<file path="src/rtl/lsu_violation_ctrl_pkg.sv">
// Shared types for the LSU memory-ordering violation controller.
// The violation record is a packed struct, so its rob_tag field has a fixed width.
// ROB_TAG_W_DEF sets that width. The controller's ROB_TAG_W must keep this value.
package lsu_violation_ctrl_pkg;

    localparam int ROB_TAG_W_DEF = 5;
    localparam int PC_W          = 32;
    localparam int BHSR_W        = 16;
    localparam int SSIT_WIDTH    = 10;
    localparam int LFST_WIDTH    = 7;

    typedef logic [PC_W-1:0]   pc_t;
    typedef logic [BHSR_W-1:0] BHSR_t;

    typedef struct packed {
        logic                     is_device;
        logic [ROB_TAG_W_DEF-1:0] rob_tag;
        pc_t                      pc;
        BHSR_t                    bhsr;
        logic [SSIT_WIDTH-1:0]    load_pc;
        logic [SSIT_WIDTH-1:0]    store_pc;
        logic [LFST_WIDTH-1:0]    load_id;
        logic [LFST_WIDTH-1:0]    store_id;
    } viol_info_t;

    typedef enum logic [1:0] {
        S_IDLE,
        S_FLUSH,
        S_REDIRECT,
        S_TRAIN
    } viol_state_e;

    // Age relative to the ROB head. The subtraction wraps naturally. A smaller value is older.
    function automatic logic [ROB_TAG_W_DEF-1:0] rob_age(
        input logic [ROB_TAG_W_DEF-1:0] tag,
        input logic [ROB_TAG_W_DEF-1:0] head
    );
        return tag - head;
    endfunction

endpackage

</file>
<file path="src/rtl/lsu_violation_ctrl_age_select.sv">
// viol_age_select: combinational oldest-of-N picker over violation records.
// On equal age, the lowest index wins.
// The same picker serves two purposes:
//   - choosing among the load pipes;
//   - comparing an incumbent (index 0) against a challenger (index 1),
//     where the challenger wins only if it is strictly older.
module viol_age_select
    import lsu_violation_ctrl_pkg::*;
#(
    parameter  int N     = 2,
    localparam int IDX_W = (N > 1) ? $clog2(N) : 1
) (
    input  logic [N-1:0]             valid_i,
    input  viol_info_t [N-1:0]       info_i,
    input  logic [ROB_TAG_W_DEF-1:0] head_i,
    output logic                     sel_valid_o,
    output logic [IDX_W-1:0]         sel_idx_o,
    output viol_info_t               sel_info_o
);

    logic [ROB_TAG_W_DEF-1:0] best_age;
    logic [ROB_TAG_W_DEF-1:0] cur_age;

    // Linear scan. A later entry replaces the current best only when it is strictly older.
    always_comb begin
        sel_valid_o = 1'b0;
        sel_idx_o   = '0;
        sel_info_o  = '0;
        best_age    = '0;
        cur_age     = '0;
        for (int i = 0; i < N; i++) begin
            cur_age = rob_age(info_i[i].rob_tag, head_i);
            if (valid_i[i] && (!sel_valid_o || (cur_age < best_age))) begin
                sel_valid_o = 1'b1;
                sel_idx_o   = IDX_W'(i);
                sel_info_o  = info_i[i];
                best_age    = cur_age;
            end
        end
    end

endmodule

</file>
<file path="src/rtl/lsu_violation_ctrl.sv">
// lsu_violation_ctrl: collects store-set and device ordering violations from the load pipes.
// It runs one recovery at a time: ROB flush handshake, then an IF redirect pulse,
// then an ID store-set training pulse.
// A single pending slot keeps the oldest violation that arrives mid-sequence
// and is older than the one in progress.
// Optional macro FALCO_VIOLATION_STATS_EN adds two saturating completion counters.
module lsu_violation_ctrl
    import lsu_violation_ctrl_pkg::*;
#(
    parameter int N_PORTS   = 2,
    parameter int ROB_TAG_W = ROB_TAG_W_DEF
) (
    input  logic                   clk,
    input  logic                   rst,
    input  logic [N_PORTS-1:0]     viol_valid,
    input  viol_info_t [N_PORTS-1:0] viol_info,
    input  logic [ROB_TAG_W-1:0]   rob_head_tag,
    input  logic                   ext_flush,
    input  logic [ROB_TAG_W-1:0]   ext_flush_tag,
    output logic                   rob_flush_valid,
    output logic [ROB_TAG_W-1:0]   rob_flush_tag,
    input  logic                   rob_flush_ready,
    output logic                   if_redirect_valid,
    output pc_t                    if_redirect_pc,
    output BHSR_t                  if_redirect_bhsr,
    output logic                   id_train_valid,
    output logic                   id_train_device,
    output logic [SSIT_WIDTH-1:0]  id_train_load_pc,
    output logic [SSIT_WIDTH-1:0]  id_train_store_pc,
    output logic [LFST_WIDTH-1:0]  id_train_load_id,
    output logic [LFST_WIDTH-1:0]  id_train_store_id,
    output logic                   busy
`ifdef FALCO_VIOLATION_STATS_EN
    ,
    output logic [31:0]            stat_storeset_cnt,
    output logic [31:0]            stat_device_cnt
`endif
);

    viol_state_e state_q, state_d;
    viol_info_t  held_q, held_d;
    viol_info_t  pend_q, pend_d;
    logic        pend_valid_q, pend_valid_d;

    logic                  rob_flush_valid_q;
    logic [ROB_TAG_W-1:0]  rob_flush_tag_q;
    logic                  if_redirect_valid_q;
    pc_t                   if_redirect_pc_q;
    BHSR_t                 if_redirect_bhsr_q;
    logic                  id_train_valid_q;
    logic                  id_train_device_q;
    logic [SSIT_WIDTH-1:0] id_train_load_pc_q;
    logic [SSIT_WIDTH-1:0] id_train_store_pc_q;
    logic [LFST_WIDTH-1:0] id_train_load_id_q;
    logic [LFST_WIDTH-1:0] id_train_store_id_q;
    logic                  busy_q;

    logic [ROB_TAG_W_DEF-1:0] eft_age;
    logic [N_PORTS-1:0]       port_keep;
    logic                     held_live;
    logic                     held_kill;
    logic                     pend_keep;

    logic       inc_valid;
    viol_info_t inc_info;
    logic [((N_PORTS > 1) ? $clog2(N_PORTS) : 1)-1:0] inc_idx_unused;

    logic       hc_valid_unused;
    logic       hc_idx;
    viol_info_t hc_info_unused;
    logic       inc_acc;

    logic       pend_new_valid;
    logic       pc_idx_unused;
    viol_info_t pend_new_info;

    // An ext_flush squashes every entry whose age is at or above the age of the flush tag.
    assign eft_age   = rob_age(ext_flush_tag, rob_head_tag);
    assign held_live = (state_q != S_IDLE);
    assign held_kill = held_live && ext_flush &&
                       (rob_age(held_q.rob_tag, rob_head_tag) >= eft_age);
    assign pend_keep = pend_valid_q &&
                       !(ext_flush && (rob_age(pend_q.rob_tag, rob_head_tag) >= eft_age));

    // Incoming violations that a same-cycle ext_flush squashes are never captured.
    generate
        for (genvar gi = 0; gi < N_PORTS; gi++) begin : g_port_filter
            assign port_keep[gi] = viol_valid[gi] &&
                !(ext_flush && (rob_age(viol_info[gi].rob_tag, rob_head_tag) >= eft_age));
        end
    endgenerate

    viol_age_select #(.N(N_PORTS)) u_sel_in (
        .valid_i     (port_keep),
        .info_i      (viol_info),
        .head_i      (rob_head_tag),
        .sel_valid_o (inc_valid),
        .sel_idx_o   (inc_idx_unused),
        .sel_info_o  (inc_info)
    );

    // The held record is the incumbent. The incoming record counts only if it is strictly older.
    // The comparison uses the held record even in a cycle where ext_flush kills it.
    // An incoming record that survived the flush filter is always older than the killed one,
    // so it is kept for the pending slot.
    viol_age_select #(.N(2)) u_sel_held (
        .valid_i     ({inc_valid, held_live}),
        .info_i      ({inc_info, held_q}),
        .head_i      (rob_head_tag),
        .sel_valid_o (hc_valid_unused),
        .sel_idx_o   (hc_idx),
        .sel_info_o  (hc_info_unused)
    );

    assign inc_acc = held_live && inc_valid && hc_idx;

    // The pending slot is replaced only by a strictly older record.
    viol_age_select #(.N(2)) u_sel_pend (
        .valid_i     ({inc_acc, pend_keep}),
        .info_i      ({inc_info, pend_q}),
        .head_i      (rob_head_tag),
        .sel_valid_o (pend_new_valid),
        .sel_idx_o   (pc_idx_unused),
        .sel_info_o  (pend_new_info)
    );

    // Next-state decision.
    // Finishing TRAIN and losing the held record to ext_flush both promote the pending slot.
    always_comb begin
        state_d      = state_q;
        held_d       = held_q;
        pend_valid_d = pend_new_valid;
        pend_d       = pend_new_info;
        case (state_q)
            S_IDLE: begin
                pend_valid_d = 1'b0;
                pend_d       = '0;
                if (inc_valid) begin
                    held_d  = inc_info;
                    state_d = S_FLUSH;
                end
            end
            default: begin
                if (held_kill || (state_q == S_TRAIN)) begin
                    pend_valid_d = 1'b0;
                    pend_d       = '0;
                    if (pend_new_valid) begin
                        held_d  = pend_new_info;
                        state_d = S_FLUSH;
                    end else begin
                        held_d  = '0;
                        state_d = S_IDLE;
                    end
                end else if (state_q == S_FLUSH) begin
                    if (rob_flush_ready) begin
                        state_d = S_REDIRECT;
                    end
                end else begin
                    state_d = S_TRAIN;
                end
            end
        endcase
    end

    // State plus registered outputs.
    // Each output is loaded from the next state, and data fields are zero unless their valid is set.
    always_ff @(posedge clk) begin
        if (rst) begin
            state_q             <= S_IDLE;
            held_q              <= '0;
            pend_q              <= '0;
            pend_valid_q        <= 1'b0;
            rob_flush_valid_q   <= 1'b0;
            rob_flush_tag_q     <= '0;
            if_redirect_valid_q <= 1'b0;
            if_redirect_pc_q    <= '0;
            if_redirect_bhsr_q  <= '0;
            id_train_valid_q    <= 1'b0;
            id_train_device_q   <= 1'b0;
            id_train_load_pc_q  <= '0;
            id_train_store_pc_q <= '0;
            id_train_load_id_q  <= '0;
            id_train_store_id_q <= '0;
            busy_q              <= 1'b0;
        end else begin
            state_q             <= state_d;
            held_q              <= held_d;
            pend_q              <= pend_d;
            pend_valid_q        <= pend_valid_d;
            rob_flush_valid_q   <= (state_d == S_FLUSH);
            rob_flush_tag_q     <= (state_d == S_FLUSH) ? held_d.rob_tag : '0;
            if_redirect_valid_q <= (state_d == S_REDIRECT);
            if_redirect_pc_q    <= (state_d == S_REDIRECT) ? held_d.pc : '0;
            if_redirect_bhsr_q  <= (state_d == S_REDIRECT) ? held_d.bhsr : '0;
            id_train_valid_q    <= (state_d == S_TRAIN);
            id_train_device_q   <= (state_d == S_TRAIN) ? held_d.is_device : 1'b0;
            id_train_load_pc_q  <= (state_d == S_TRAIN) ? held_d.load_pc : '0;
            id_train_store_pc_q <= (state_d == S_TRAIN) ? held_d.store_pc : '0;
            id_train_load_id_q  <= (state_d == S_TRAIN) ? held_d.load_id : '0;
            id_train_store_id_q <= (state_d == S_TRAIN) ? held_d.store_id : '0;
            busy_q              <= (state_d != S_IDLE);
        end
    end

    assign rob_flush_valid   = rob_flush_valid_q;
    assign rob_flush_tag     = rob_flush_tag_q;
    assign if_redirect_valid = if_redirect_valid_q;
    assign if_redirect_pc    = if_redirect_pc_q;
    assign if_redirect_bhsr  = if_redirect_bhsr_q;
    assign id_train_valid    = id_train_valid_q;
    assign id_train_device   = id_train_device_q;
    assign id_train_load_pc  = id_train_load_pc_q;
    assign id_train_store_pc = id_train_store_pc_q;
    assign id_train_load_id  = id_train_load_id_q;
    assign id_train_store_id = id_train_store_id_q;
    assign busy              = busy_q;

`ifdef FALCO_VIOLATION_STATS_EN
    logic [31:0] stat_storeset_cnt_q;
    logic [31:0] stat_device_cnt_q;

    // Count each training pulse that was driven, split by violation kind. Both counters saturate.
    always_ff @(posedge clk) begin
        if (rst) begin
            stat_storeset_cnt_q <= '0;
            stat_device_cnt_q   <= '0;
        end else if (id_train_valid_q) begin
            if (id_train_device_q) begin
                if (stat_device_cnt_q != '1) begin
                    stat_device_cnt_q <= stat_device_cnt_q + 32'd1;
                end
            end else begin
                if (stat_storeset_cnt_q != '1) begin
                    stat_storeset_cnt_q <= stat_storeset_cnt_q + 32'd1;
                end
            end
        end
    end

    assign stat_storeset_cnt = stat_storeset_cnt_q;
    assign stat_device_cnt   = stat_device_cnt_q;
`endif

endmodule

</file>
<file path="config.mk">
export PLATFORM = ihp-sg13g2
export DESIGN_NAME = lsu_violation_ctrl
export DESIGN_NICKNAME = d
export VERILOG_FILES = /design/src/rtl/lsu_violation_ctrl_pkg.sv /design/src/rtl/lsu_violation_ctrl_age_select.sv /design/src/rtl/lsu_violation_ctrl.sv
export SDC_FILE = /design/constraint.sdc
export NUM_CORES = 1
export LEC_CHECK = 0
export ABC_AREA = 1
export ABC_CLOCK_PERIOD_IN_PS = 3170
export BUFFER_PORTS_ARGS = -buffer_cell sg13g2_buf_2
export CAP_MARGIN = 20
export CORE_UTILIZATION = 39
export CTS_CLUSTER_SIZE = 6
export DETAILED_ROUTE_END_ITERATION = 10
export GPL_TIMING_DRIVEN = 0
export PLACE_DENSITY_LB_ADDON = 0.05
export RECOVER_POWER = 100
export SETUP_SLACK_MARGIN = 0.05
export SYNTH_ARGS = -nofsm -noshare
export SYNTH_HDL_FRONTEND = slang
export SYNTH_SLANG_ARGS = --single-unit
</file>
<file path="constraint.sdc">
create_clock -name clk -period 3.17 [get_ports clk]
set_clock_uncertainty 0.05 [all_clocks]
set_input_delay 0.4755 -clock clk [delete_from_list [all_inputs] [get_ports clk]]
set_output_delay 0.4755 -clock clk [all_outputs]
set_load 0.1 [all_outputs]
</file>
# ---- After elaboration in Yosys (flattened, before gate mapping)
# Cells that the tools add are included.
dict set report totals {
  elab_cells 104
  register_bits 271
}
dict set report classes {
  bitwise_logic 3
  addsub 6
  n_mux 23
  order_cmp 7
  reduce_logical 30
  n_eq_ne 5
}
# op count
set ops {}
lappend ops {{88-bit 2-to-1 mux} 8}
lappend ops {{5-bit subtractor} 6}
lappend ops {{5-bit >= comparator} 4}
lappend ops {{5-bit < comparator} 3}
lappend ops {{5-bit 2-to-1 mux} 3}
lappend ops {{1-bit logical AND} 13}
lappend ops {{2-bit 2-to-1 mux} 5}
lappend ops {{1-bit 2-to-1 mux} 7}
lappend ops {{2-bit == test, second input constant} 3}
lappend ops {{1-bit zero test} 6}
lappend ops {{2-bit OR reduction} 3}
lappend ops {{2-bit by 1-bit == test with 1-bit output, second input constant} 2}
lappend ops {{1-bit logical OR} 4}
lappend ops {{2-bit nonzero test} 2}
lappend ops {{1-bit inverter} 3}
lappend ops {{3-bit OR reduction} 1}
lappend ops {{2-bit zero test} 1}

# ---- Depth between registers and ports, before layout
# Gate-level depths: netlist of the first run.
dict set report logic_depth {
  ltp_word 24
  ltp_mapped 39
  mapped_depth_nobuf 35
}

# ---- Hierarchy
# From an unflattened synthesis of the first run, not the netlist that was laid out.
dict set report unflattened {
  hier_cells 3106
  hier_area_um2 36869.4
}
# mod instances cells_each area_per_inst_um2 seq_area_each_um2
set by_module_without_submodules {}
lappend by_module_without_submodules {lsu_violation_ctrl 1 1387 23049.1 13276.0}
lappend by_module_without_submodules {viol_age_select 3 573 4606.8 0.0}

# ---- Least setup slack after synthesis of the first run
# Ideal clock, no wire load.
dict set report synth_path {
  kind {input to register}
  startpoint {input port rob_head_tag[1]}
  endpoint {register held_q[56] in the netlist's numbering}
  setup_ns 0.126
  path_buffers 8
  slack_ns 0.087
  arrival_ns 2.906
  path_stages 31
  path_cell_list {buf_8 > buf_16 > nor2_2 > a21oi_2 > nand2_2 > nand3_1 > nand2_2 > xor2_1 > a21oi_2 > a21oi_2 > buf_8 > nand2_2 > nand2_2 > buf_8 > nand3_1 > o21ai_1 > xnor2_1 > nand3_1 > buf_4 > nand2_2 > xnor2_1 > nor2_1 > nor2_2 > nor2b_1 > nand2_1 > buf_4 > buf_16 > buf_16 > nand2_2 > nand3_1 > a21oi_1}
}
dict set report synth_between {
  elab_chain_len 21
  word_cells_on_any_way 50
}
# element line
set synth_lines {}
lappend synth_lines {{start: declaration} lsu_violation_ctrl.sv:17} ;# input logic [ROB_TAG_W-1:0] rob_head_tag,
lappend synth_lines {{5-bit subtractor} lsu_violation_ctrl_pkg.sv:38} ;# return tag - head;
lappend synth_lines {{5-bit >= comparator} lsu_violation_ctrl.sv:89} ;# !(ext_flush && (rob_age(viol_info[gi].rob_tag, rob_head_tag) >= eft_age));
lappend synth_lines {{1-bit logical AND} lsu_violation_ctrl.sv:89}
lappend synth_lines {{1-bit zero test} lsu_violation_ctrl.sv:89}
lappend synth_lines {{1-bit logical AND} lsu_violation_ctrl.sv:88} ;# assign port_keep[gi] = viol_valid[gi] &&
lappend synth_lines {{5-bit 2-to-1 mux / 1-bit 2-to-1 mux (equally long branches)} lsu_violation_ctrl_age_select.sv:33} ;# if (valid_i[i] && (!sel_valid_o || (cur_age < best_age))) begin
lappend synth_lines {{5-bit < comparator / 1-bit zero test (equally long branches)} lsu_violation_ctrl_age_select.sv:33}
lappend synth_lines {{1-bit logical OR} lsu_violation_ctrl_age_select.sv:33}
lappend synth_lines {{[5 not listed]} --}
lappend synth_lines {{1-bit logical AND} lsu_violation_ctrl_age_select.sv:33}
lappend synth_lines {{1-bit 2-to-1 mux} lsu_violation_ctrl_age_select.sv:33}
lappend synth_lines {{1-bit logical AND} lsu_violation_ctrl.sv:115} ;# assign inc_acc = held_live && inc_valid && hc_idx;
lappend synth_lines {{1-bit logical AND} lsu_violation_ctrl_age_select.sv:33}
lappend synth_lines {{88-bit 2-to-1 mux / 1-bit 2-to-1 mux (equally long branches)} lsu_violation_ctrl_age_select.sv:33}
lappend synth_lines {{88-bit 2-to-1 mux} lsu_violation_ctrl.sv:147} ;# if (pend_new_valid) begin
lappend synth_lines {{88-bit 2-to-1 mux} lsu_violation_ctrl.sv:144} ;# if (held_kill || (state_q == S_TRAIN)) begin
lappend synth_lines {{88-bit 2-to-1 mux (*)} lsu_violation_ctrl.sv:134} ;# case (state_q)
lappend synth_lines {{end signal: assignment} lsu_violation_ctrl.sv:187} ;# held_q <= held_d;
lappend synth_lines {{end: declaration} lsu_violation_ctrl.sv:41} ;# viol_info_t held_q, held_d;
# Mark *: on every way between the ends. The rest lies on a longest branch, timed or not.
# A chain may end at the register's enable or synchronous reset.

# ---- Worst setup path in the final report of the first run
dict set report layout_path {
  startpoint {input port rob_head_tag[1]}
  endpoint {register held_q[50] in the netlist's numbering}
}
# Same word-level chain as after synthesis.

==> metrics.cfg, run 1 <==
[yosys]
synth_comb_area_leader=simple AND/OR/NAND/NOR gates
synth-compound-area-share_pct=13.9
yosys.area_share.simple_pct=24.3
yosysSeqAreaShare_pct=50.0
yosysWarnings=1
ys_types=28
ys_seq_elements=271
synthXorXnorAreaFrac_pct=2.19
synth_mux_area_share_pct=0
syn_area_um2=26500
syn_area_per_cell_um2=14.7
syn_inst=1800

[place]
dpl_cell_area_um2=31900
gp_congestion=0.553
io_buffers=277
dp_hpwl_um=57200

[cts]
cts_tree=done
cts_made_buffers=55
cts.clk_slew.worst_paths_ns=0.02
htreeDepth=3
cts_buffer_depth=3
hold_buffers=0
clkSinkCount=271
cts_root_buffer=buf_8
clk_latency_ns=0.34

[timing]
slew_headroom_pct=80.3
slew_violations=0
finalCritPeriodShare_pct=107
fmax_mhz=295
rsz0062_at_grt=true
layout_min_cycle_time_ns=3.39
drv_fanout=0
layout_setup_ws_ns=-0.219
hold_viol=0
tightest_slew_ns=0.494
setup_viol=265
fin_hold_ws_ns=0.308

[drt]
dr_total_vias=14200
antenna_left=0
drt-initial-drc-count=752
drt-vias-per-instance=5.35
drc_errors=0
wirelength_um=74000
wl_per_cell_um=27.9
first_pass_iters=5

[worst_setup_path]
critical-path-max-stage-delay_ns=0.17
r2r_cells=21
worstSetupStartpointType=input port
r2r_slack_ns=0.23
crit_path_start=rob_head_tag[1]
slowest_stage=buf_1
end_kind=flop
cp_max_fo=8
worstPathRequired_ns=3.31
rr_startpoint=pend_q[82]
critPathKind=input port to flop
rr_endpoint=id_train_load_pc[6]
path_common_cell=buf_16
cp_data_arrival_time_ns=3.53

[die]
die-area_um2=87500
rows=68
ios=284
tap_cells=0
dieHeight_um=296
core_region_area_um2=66900
start_util_pct=39.7
fp.dieW_um=296

[grt]
grt_max_degree=9
first_global_vias=14600
grt_usage_pct=10.8
gr-total-overflow=0
antenna_found_initial=1
grt_pass1_wl_um=109000

[cells_and_area]
diodes=0
nets=2842
syn2layout_area_growth_pct=42.3
final_core_util_pct=56.5
fillers=3862
multi_input_area_um2=11500
layout-drive-gt1-share_pct=22.2
seq_area_um2=13300
finalInstanceArea_um2=37800

[hold_path]
hold_end=id_train_store_pc[3]
hold-path-cell-count=2
hold_path_class=flop to flop
hold_start=held_q[17]

[power_and_ir_drop]
powerDensity_nw_per_um2=365
power_leakage_nw=2040
peakVddDrop_uv=8020

[job]
cap_violations=0

[status]
violations=negative setup slack
status=complete, but fails checks

## cells in the final DEF, fill, tap and decap left out, types with 93 or more instances in the layout
| master | instances |
|---|---|
| nand3_1 | 192 |
| tiehi | 271 |
| buf_16 | 93 |
| buf_1 | 348 |
| dfrbpq_1 | 271 |
| nand2_1 | 250 |
| inv_1 | 222 |
| buf_2 | 211 |
| nand2_2 | 139 |
| a21oi_1 | 220 |
## power breakdown
group          switching, W  internal (W)  total (W)
Sequential        0.0000941       0.00536    0.00545
Combinational       0.00299       0.00180    0.00479
Clock               0.00114       0.00240    0.00354
## through the flow
| stage | setup slack, ns | total power (W) | TNS (ns) | std cells |
|---|---|---|---|---|
| finish | -0.219 | 0.0138 | -32.91 | 2652 |
| global route | -0.441 | 0.0144 | -91.00 | 2652 |
| CTS | -0.122 | 0.0137 | -6.18 | 2626 |
| detailed placement | -1.69 | 0.00920 | -341.13 | 2464 |
| global placement | -0.513 | 0.00885 | -107.92 | 2347 |
| floorplan | 0.0875 | 0.00780 | 0 | 2070 |
## Yosys cell counts
| master | instances | share of area (%) |
|---|---|---|
| a21oi_2 | 6 | 0.33 |
| nand4_1 | 1 | 0.041 |
| nand2_1 | 355 | 9.7 |
| nor2b_1 | 13 | 0.44 |
| tiehi | 1 | 0.027 |
| xor2_1 | 10 | 0.55 |
| dfrbpq_1 | 271 | 50 |
| a22oi_1 | 84 | 3.4 |
| inv_2 | 2 | 0.055 |
| a21oi_1 | 276 | 9.4 |
| inv_4 | 1 | 0.041 |
| buf_1 | 90 | 2.5 |
| buf_4 | 12 | 0.66 |
| nand3_1 | 192 | 6.6 |
| and3_1 | 84 | 4.0 |
| nor2_2 | 3 | 0.12 |
| buf_16 | 4 | 0.68 |
| inv_1 | 225 | 4.6 |
| o21ai_1 | 20 | 0.68 |
| and2_1 | 2 | 0.068 |
| nor3_1 | 2 | 0.068 |
| nand2_2 | 34 | 1.4 |
| buf_8 | 8 | 0.71 |
| nand3b_1 | 1 | 0.048 |
| nand2b_1 | 13 | 0.44 |
| nor2_1 | 50 | 1.4 |
| xnor2_1 | 30 | 1.6 |
| buf_2 | 10 | 0.34 |
## critical path: cells and delay by family
kind,cells,cell delay [ns]
buffers and inverters,14,1.23
AND/OR/NAND/NOR,11,0.80
XOR/XNOR,3,0.44
AO/OA/AOI/OAI,6,0.61
## cells by family after synthesis
kind of cell / count (synthesis)
AND/OR/NAND/NOR: 750
AO/OA/AOI/OAI: 386
buffers and inverters: 352
flip-flops: 271
XOR/XNOR: 40
other: 1
## worst max-delay path by stage
stage	depth (start not counted)	slack [ns]	to
after floorplan	31	0.09	held_q[56]
after global placement	20	-0.51	id_train_load_pc[8]
after detailed placement	39	-1.69	if_redirect_pc[8]
after CTS	39	-0.12	held_q[53]
after global routing	38	-0.44	held_q[61]
final	34	-0.22	held_q[50]
## final cells by class
cell class	count	share of cell area (%)
Buffer	120	4.31
Timing Repair Buffer	527	15.2
Multi-Input combinational cell	1176	30.4
Tie cell	271	5.21
Sequential cell	271	35.2
Clock buffer	57	6.33
Clock inverter	2	0.0432
Inverter	228	3.34
## layer usage
layer	track usage (%)	vias up	part of all wire (%)	wire length, um
Metal3	17.2	285	43	31900
Metal1	-	7578	-	-
Metal5	0	-	0.049	36
Metal4	0.160	7	2.7	1960
Metal2	27.0	6330	54	40100
## flip-flops by register name (all words and copies together), names as in the netlist
name               cells
held_q                88
rob_flush_tag          5
if_redirect_pc        32
busy                   1
pend_valid_q           1
if_redirect_valid      1
id_train_valid         1
if_redirect_bhsr      16
state_q                2
pend_q                88
id_train_load_pc      10
id_train_store_pc     10
id_train_device        1
rob_flush_valid        1
id_train_store_id      7
id_train_load_id       7
## repair_timing
action	4_1_cts	5_1_grt
pin swaps	108	104
endpoints found under the setup margin	270	269
setup buffers	110	35
hold endpoints to repair	0	0
gates resized for setup	341	60
No activity file was read; power rests on OpenSTA's default activity.
==> run 2, diff against run 1 <==
--- a/config.mk
+++ b/config.mk
@@ -12,9 +12,11 @@
 export CORE_UTILIZATION = 39
 export CTS_CLUSTER_SIZE = 6
 export DETAILED_ROUTE_END_ITERATION = 10
+export GPL_ROUTABILITY_DRIVEN = 0
 export GPL_TIMING_DRIVEN = 0
 export PLACE_DENSITY_LB_ADDON = 0.05
 export RECOVER_POWER = 100
+export REMOVE_ABC_BUFFERS = 1
 export SETUP_SLACK_MARGIN = 0.05
 export SYNTH_ARGS = -nofsm -noshare
 export SYNTH_HDL_FRONTEND = slang
==> metrics.cfg, run 2 (synthesis results as in run 1) <==
[status]
status=complete, but fails checks
violations=negative setup slack

[worst_setup_path]
end_kind=flop
path_common_cell=nand2_2
slowest_stage=xnor2_1
cp_data_arrival_time_ns=3.60
worstSetupStartpointType=input port
worstPathRequired_ns=3.31
critPathKind=input port to flop
critical-path-max-stage-delay_ns=0.15
r2r_cells=17
cp_max_fo=7

[cells_and_area]
layout-drive-gt1-share_pct=21.0
fillers=3817
finalInstanceArea_um2=36700
diodes=0
multi_input_area_um2=11300
final_common_cell=buf_1
final_cell_mix=317 x buf_1, 271 x dfrbpq_1, 271 x tiehi, 256 x a21oi_1, 251 x nand2_1
syn2layout_area_growth_pct=38.1
nets=2800
seq_area_um2=13300

[timing]
rsz0062_at_grt=true
tightest_slew_ns=0.494
slew_headroom_pct=80.3
layout_min_cycle_time_ns=3.46
layout_setup_ws_ns=-0.294
setup_viol=267
slew_violations=0
drv_fanout=0
finalCritPeriodShare_pct=109
fin_hold_ws_ns=0.305
hold_viol=0
fmax_mhz=289

[cts]
clkSinkCount=271
cts.clk_slew.worst_paths_ns=0.02
clk_latency_ns=0.33
hold_buffers=0
cts_buffer_depth=3
cts_made_buffers=55
htreeDepth=3
cts_tree=done
cts_root_buffer=buf_8

[die]
tap_cells=0
dieHeight_um=296
ios=284
core_region_area_um2=66900
die-area_um2=87500
fp.dieW_um=296
rows=68
start_util_pct=39.7

[grt]
grt_pass1_wl_um=105000
gr-total-overflow=0
antenna_found_initial=0
grt_usage_pct=10.5
first_global_vias=14100
grt_max_degree=9

[drt]
first_pass_iters=4
wirelength_um=72000
antenna_left=0
drc_errors=0
drt-initial-drc-count=677
wl_per_cell_um=27.6
drt-vias-per-instance=5.38
dr_total_vias=14000

[power_and_ir_drop]
powerDensity_nw_per_um2=364
peakVddDrop_uv=14700
power_leakage_nw=2110
power.total_w=0.0134

[place]
io_buffers=283
dp_hpwl_um=53900
place_ws_ns=-3.76
dpl_cell_area_um2=31100

[hold_path]
hold-path-cell-count=2
hold_path_class=flop to flop

[job]
cap_violations=0

## run 2: cell count changes in the layout (fill, tap and decap cells not counted), sizes merged
cell and change:
buf -42
## run 2: routing by layer
layer / part of all wire, % / wire [um] / vias to the layer above / GRT usage [%]
Metal5: 0.012 / 9 / - / 0
Metal4: 2.4 / 1720 / 3 / 0.199
Metal3: 45 / 32500 / 271 / 17.4
Metal2: 52 / 37800 / 6297 / 25.0
Metal1: - / - / 7475 / -
## run 2: power by group
| part | total, W | internal (W) | switching (W) |
|---|---|---|---|
| logic | 0.00436 | 0.00151 | 0.00285 |
| clock network | 0.00354 | 0.00240 | 0.00114 |
| registers | 0.00545 | 0.00536 | 0.0000945 |
| total | 0.0134 | 0.00927 | 0.00409 |
## run 2: final timing paths
path,from,end,slack [ns]
max,rob_head_tag[0],held_q[69],-0.29
min,held_q[0],id_train_store_id[0],0.31
max reg2reg,state_q[0],held_q[69],0.01
min reg2reg,held_q[0],id_train_store_id[0],0.31
## run 2: timing repair
action	CTS	global route
endpoints found under the setup margin	270	270
setup buffers	92	49
pin swaps	48	90
gates resized for setup	256	137
## run 2: cell type report
| type | instances | area share (%) |
|---|---|---|
| timing repair buffer | 605 | 17.6 |
| inverter | 228 | 3.52 |
| multi-input combinational | 1176 | 30.8 |
| sequential | 271 | 36.2 |
| clock buffer | 57 | 6.52 |
| clock inverter | 2 | 0.0445 |
| tie | 271 | 5.37 |
## run 2: per-stage QoR
stage / utilization [%] / instances / TNS [ns]
finish: 54.8 / 2610 / -56.87
global route: 54.8 / 2610 / -101.55
CTS: 53.7 / 2566 / -74.77
detailed placement: 46.6 / 2417 / -909.71
global placement: 44.5 / 2229 / -2241.80
floorplan: - / 1946 / -872.95
## run 2: critical path: cells and delay by family
kind                   cells  cell delay (ns)
AO/OA/AOI/OAI              3             0.27
AND/OR/NAND/NOR           21             1.38
buffers and inverters     16             1.18
XOR/XNOR                   2             0.27
==> run 3, diff against run 2 <==
--- a/config.mk
+++ b/config.mk
@@ -16,8 +16,6 @@
 export GPL_TIMING_DRIVEN = 0
 export PLACE_DENSITY_LB_ADDON = 0.05
 export RECOVER_POWER = 100
-export REMOVE_ABC_BUFFERS = 1
-export SETUP_SLACK_MARGIN = 0.05
 export SYNTH_ARGS = -nofsm -noshare
 export SYNTH_HDL_FRONTEND = slang
 export SYNTH_SLANG_ARGS = --single-unit
==> metrics.cfg, run 3 (synthesis results as in run 1) <==
[power_and_ir_drop]
power_leakage_nw=2080
powerDensity_nw_per_um2=366
peakVddDrop_uv=8640

[cells_and_area]
final_core_util_pct=55.4
final_cell_mix=337 x buf_1, 271 x dfrbpq_1, 271 x tiehi, 259 x nand2_1, 236 x a21oi_1
nets=2818
final_common_cell=buf_1
syn2layout_area_growth_pct=39.5
diodes=0
layout-drive-gt1-share_pct=20.9
fin_cells=2628
fillers=3877

[drt]
drt-vias-per-instance=5.38
drt-metal2-wl_um=39400
drt-initial-drc-count=761
first_pass_iters=5
antenna_left=0
wl_per_cell_um=28.0
dr_total_vias=14100
wl_metal3_um=32000
wirelength_um=73700
drc_errors=0
dr_wl_metal4_um=2200

[worst_setup_path]
worstSetupStartpointType=input port
worstPathRequired_ns=3.32
slowest_stage=xnor2_1
path_common_cell=nand2_2
end_kind=flop
cp_top_family=buffers and inverters
r2r_cells=23
cp_max_fo=8
critical-path-max-stage-delay_ns=0.14
worst-path-stages=39
cp_data_arrival_time_ns=3.58
critPathKind=input port to flop
path_buf_inv=14

[timing]
hold_viol=0
drv_fanout=0
rsz0062_at_grt=true
slew_violations=0
tightest_slew_ns=0.486
layout_min_cycle_time_ns=3.44
layout_setup_ws_ns=-0.268
finalCritPeriodShare_pct=108
slew_headroom_pct=80.6
setup_viol=258
fmax_mhz=291

[grt]
use_metal2_pct=26.3
grt_use_metal4_pct=0.204
first_global_vias=14300
grt_pass1_wl_um=107000
grt_usage_pct=10.7
antenna_found_initial=1
grt_max_degree=9
grt-busiest-layer=Metal2
gr-total-overflow=0
use_metal3_pct=17.1

[die]
rows=68
die-area_um2=87500
tap_cells=0
ios=284
core_region_area_um2=66900
dieHeight_um=296
start_util_pct=39.7
fp.dieW_um=296

[hold_path]
hold_path_class=flop to flop
hold-path-cell-count=2

[place]
dp_hpwl_um=57200
dp.cells=2464
io_buffers=277

[cts]
cts_buffer_depth=3
clkSinkCount=271
cts.clk_slew.worst_paths_ns=0.02
htreeDepth=3
cts_tree=done
cts_made_buffers=55
cts_root_buffer=buf_8
clk_latency_ns=0.33
hold_buffers=0

[job]
cap_violations=0

[status]
status=complete, but fails checks
violations=negative setup slack

-- run 3: cell types whose count changed in the layout (fill, tap and decap cells not counted), moves of 4 or more --
cell and change:
a21oi_1 -20, a21oi_2 +20, buf_1 +20, nand2_1 +8
nand2_2 -8, buf_16 +7, inv_1 +7, inv_4 -5
buf_4 -4
-- run 3: cell type report --
type	count	area [um^2]	share of cell area, %
sequential	271	13300	35.9
multi-input combinational	1176	11300	30.6
buffer	118	1510	4.08
clock inverter	2	16.3	0.0441
tie	271	1970	5.31
inverter	228	1260	3.40
clock buffer	57	2390	6.45
timing repair buffer	505	5260	14.2
-- run 3: power by group --
part           internal (W)  switching, W  total (W)
sequential          0.00536     0.0000939    0.00545
combinational       0.00165       0.00292    0.00457
clock               0.00240       0.00114    0.00354
total               0.00941       0.00415     0.0136
-- run 3: metal layers --
layer   share of wire (%)  vias up
Metal4                3.0        6
Metal3                 43      284
Metal5               0.10        -
Metal2                 53     6325
Metal1                  -     7520
-- run 3: timing repair --
item                                    4_1_cts  5_1_grt
setup buffers                                55       68
resized for setup                           136      204
endpoints found under the hold margin         0        0
endpoints found under the setup margin      270      270
pin swaps                                    41      104
-- run 3: through the flow --
stage	TNS [ns]	setup WS, ns	area, um^2	total power (W)	hold WS (ns)
CTS	-17.06	-0.214	35400	0.0131	0.306
floorplan	0	0.0875	28500	0.00780	0.286
detailed placement	-341.13	-1.69	31900	0.00920	0.300
global placement	-107.92	-0.513	31000	0.00885	0.298
finish	-39.68	-0.268	37000	0.0136	0.308
global route	-87.65	-0.449	37000	0.0142	0.325
-- run 3: worst paths after layout --
kind	slack (ns)	endpoint	start
setup / recovery	-0.27	if_redirect_pc[3]	rob_head_tag[1]
hold / removal	0.31	id_train_store_pc[3]	held_q[17]
setup reg to reg	0.22	if_redirect_bhsr[8]	held_q[82]
hold reg to reg	0.31	id_train_store_pc[3]	held_q[17]
-- run 3: tightest hold or removal path: stages, from the launching register on --
cell	delay (ns)
dfrbpq_1	0.16
a22oi_1	0.09
a21oi_1	0.08
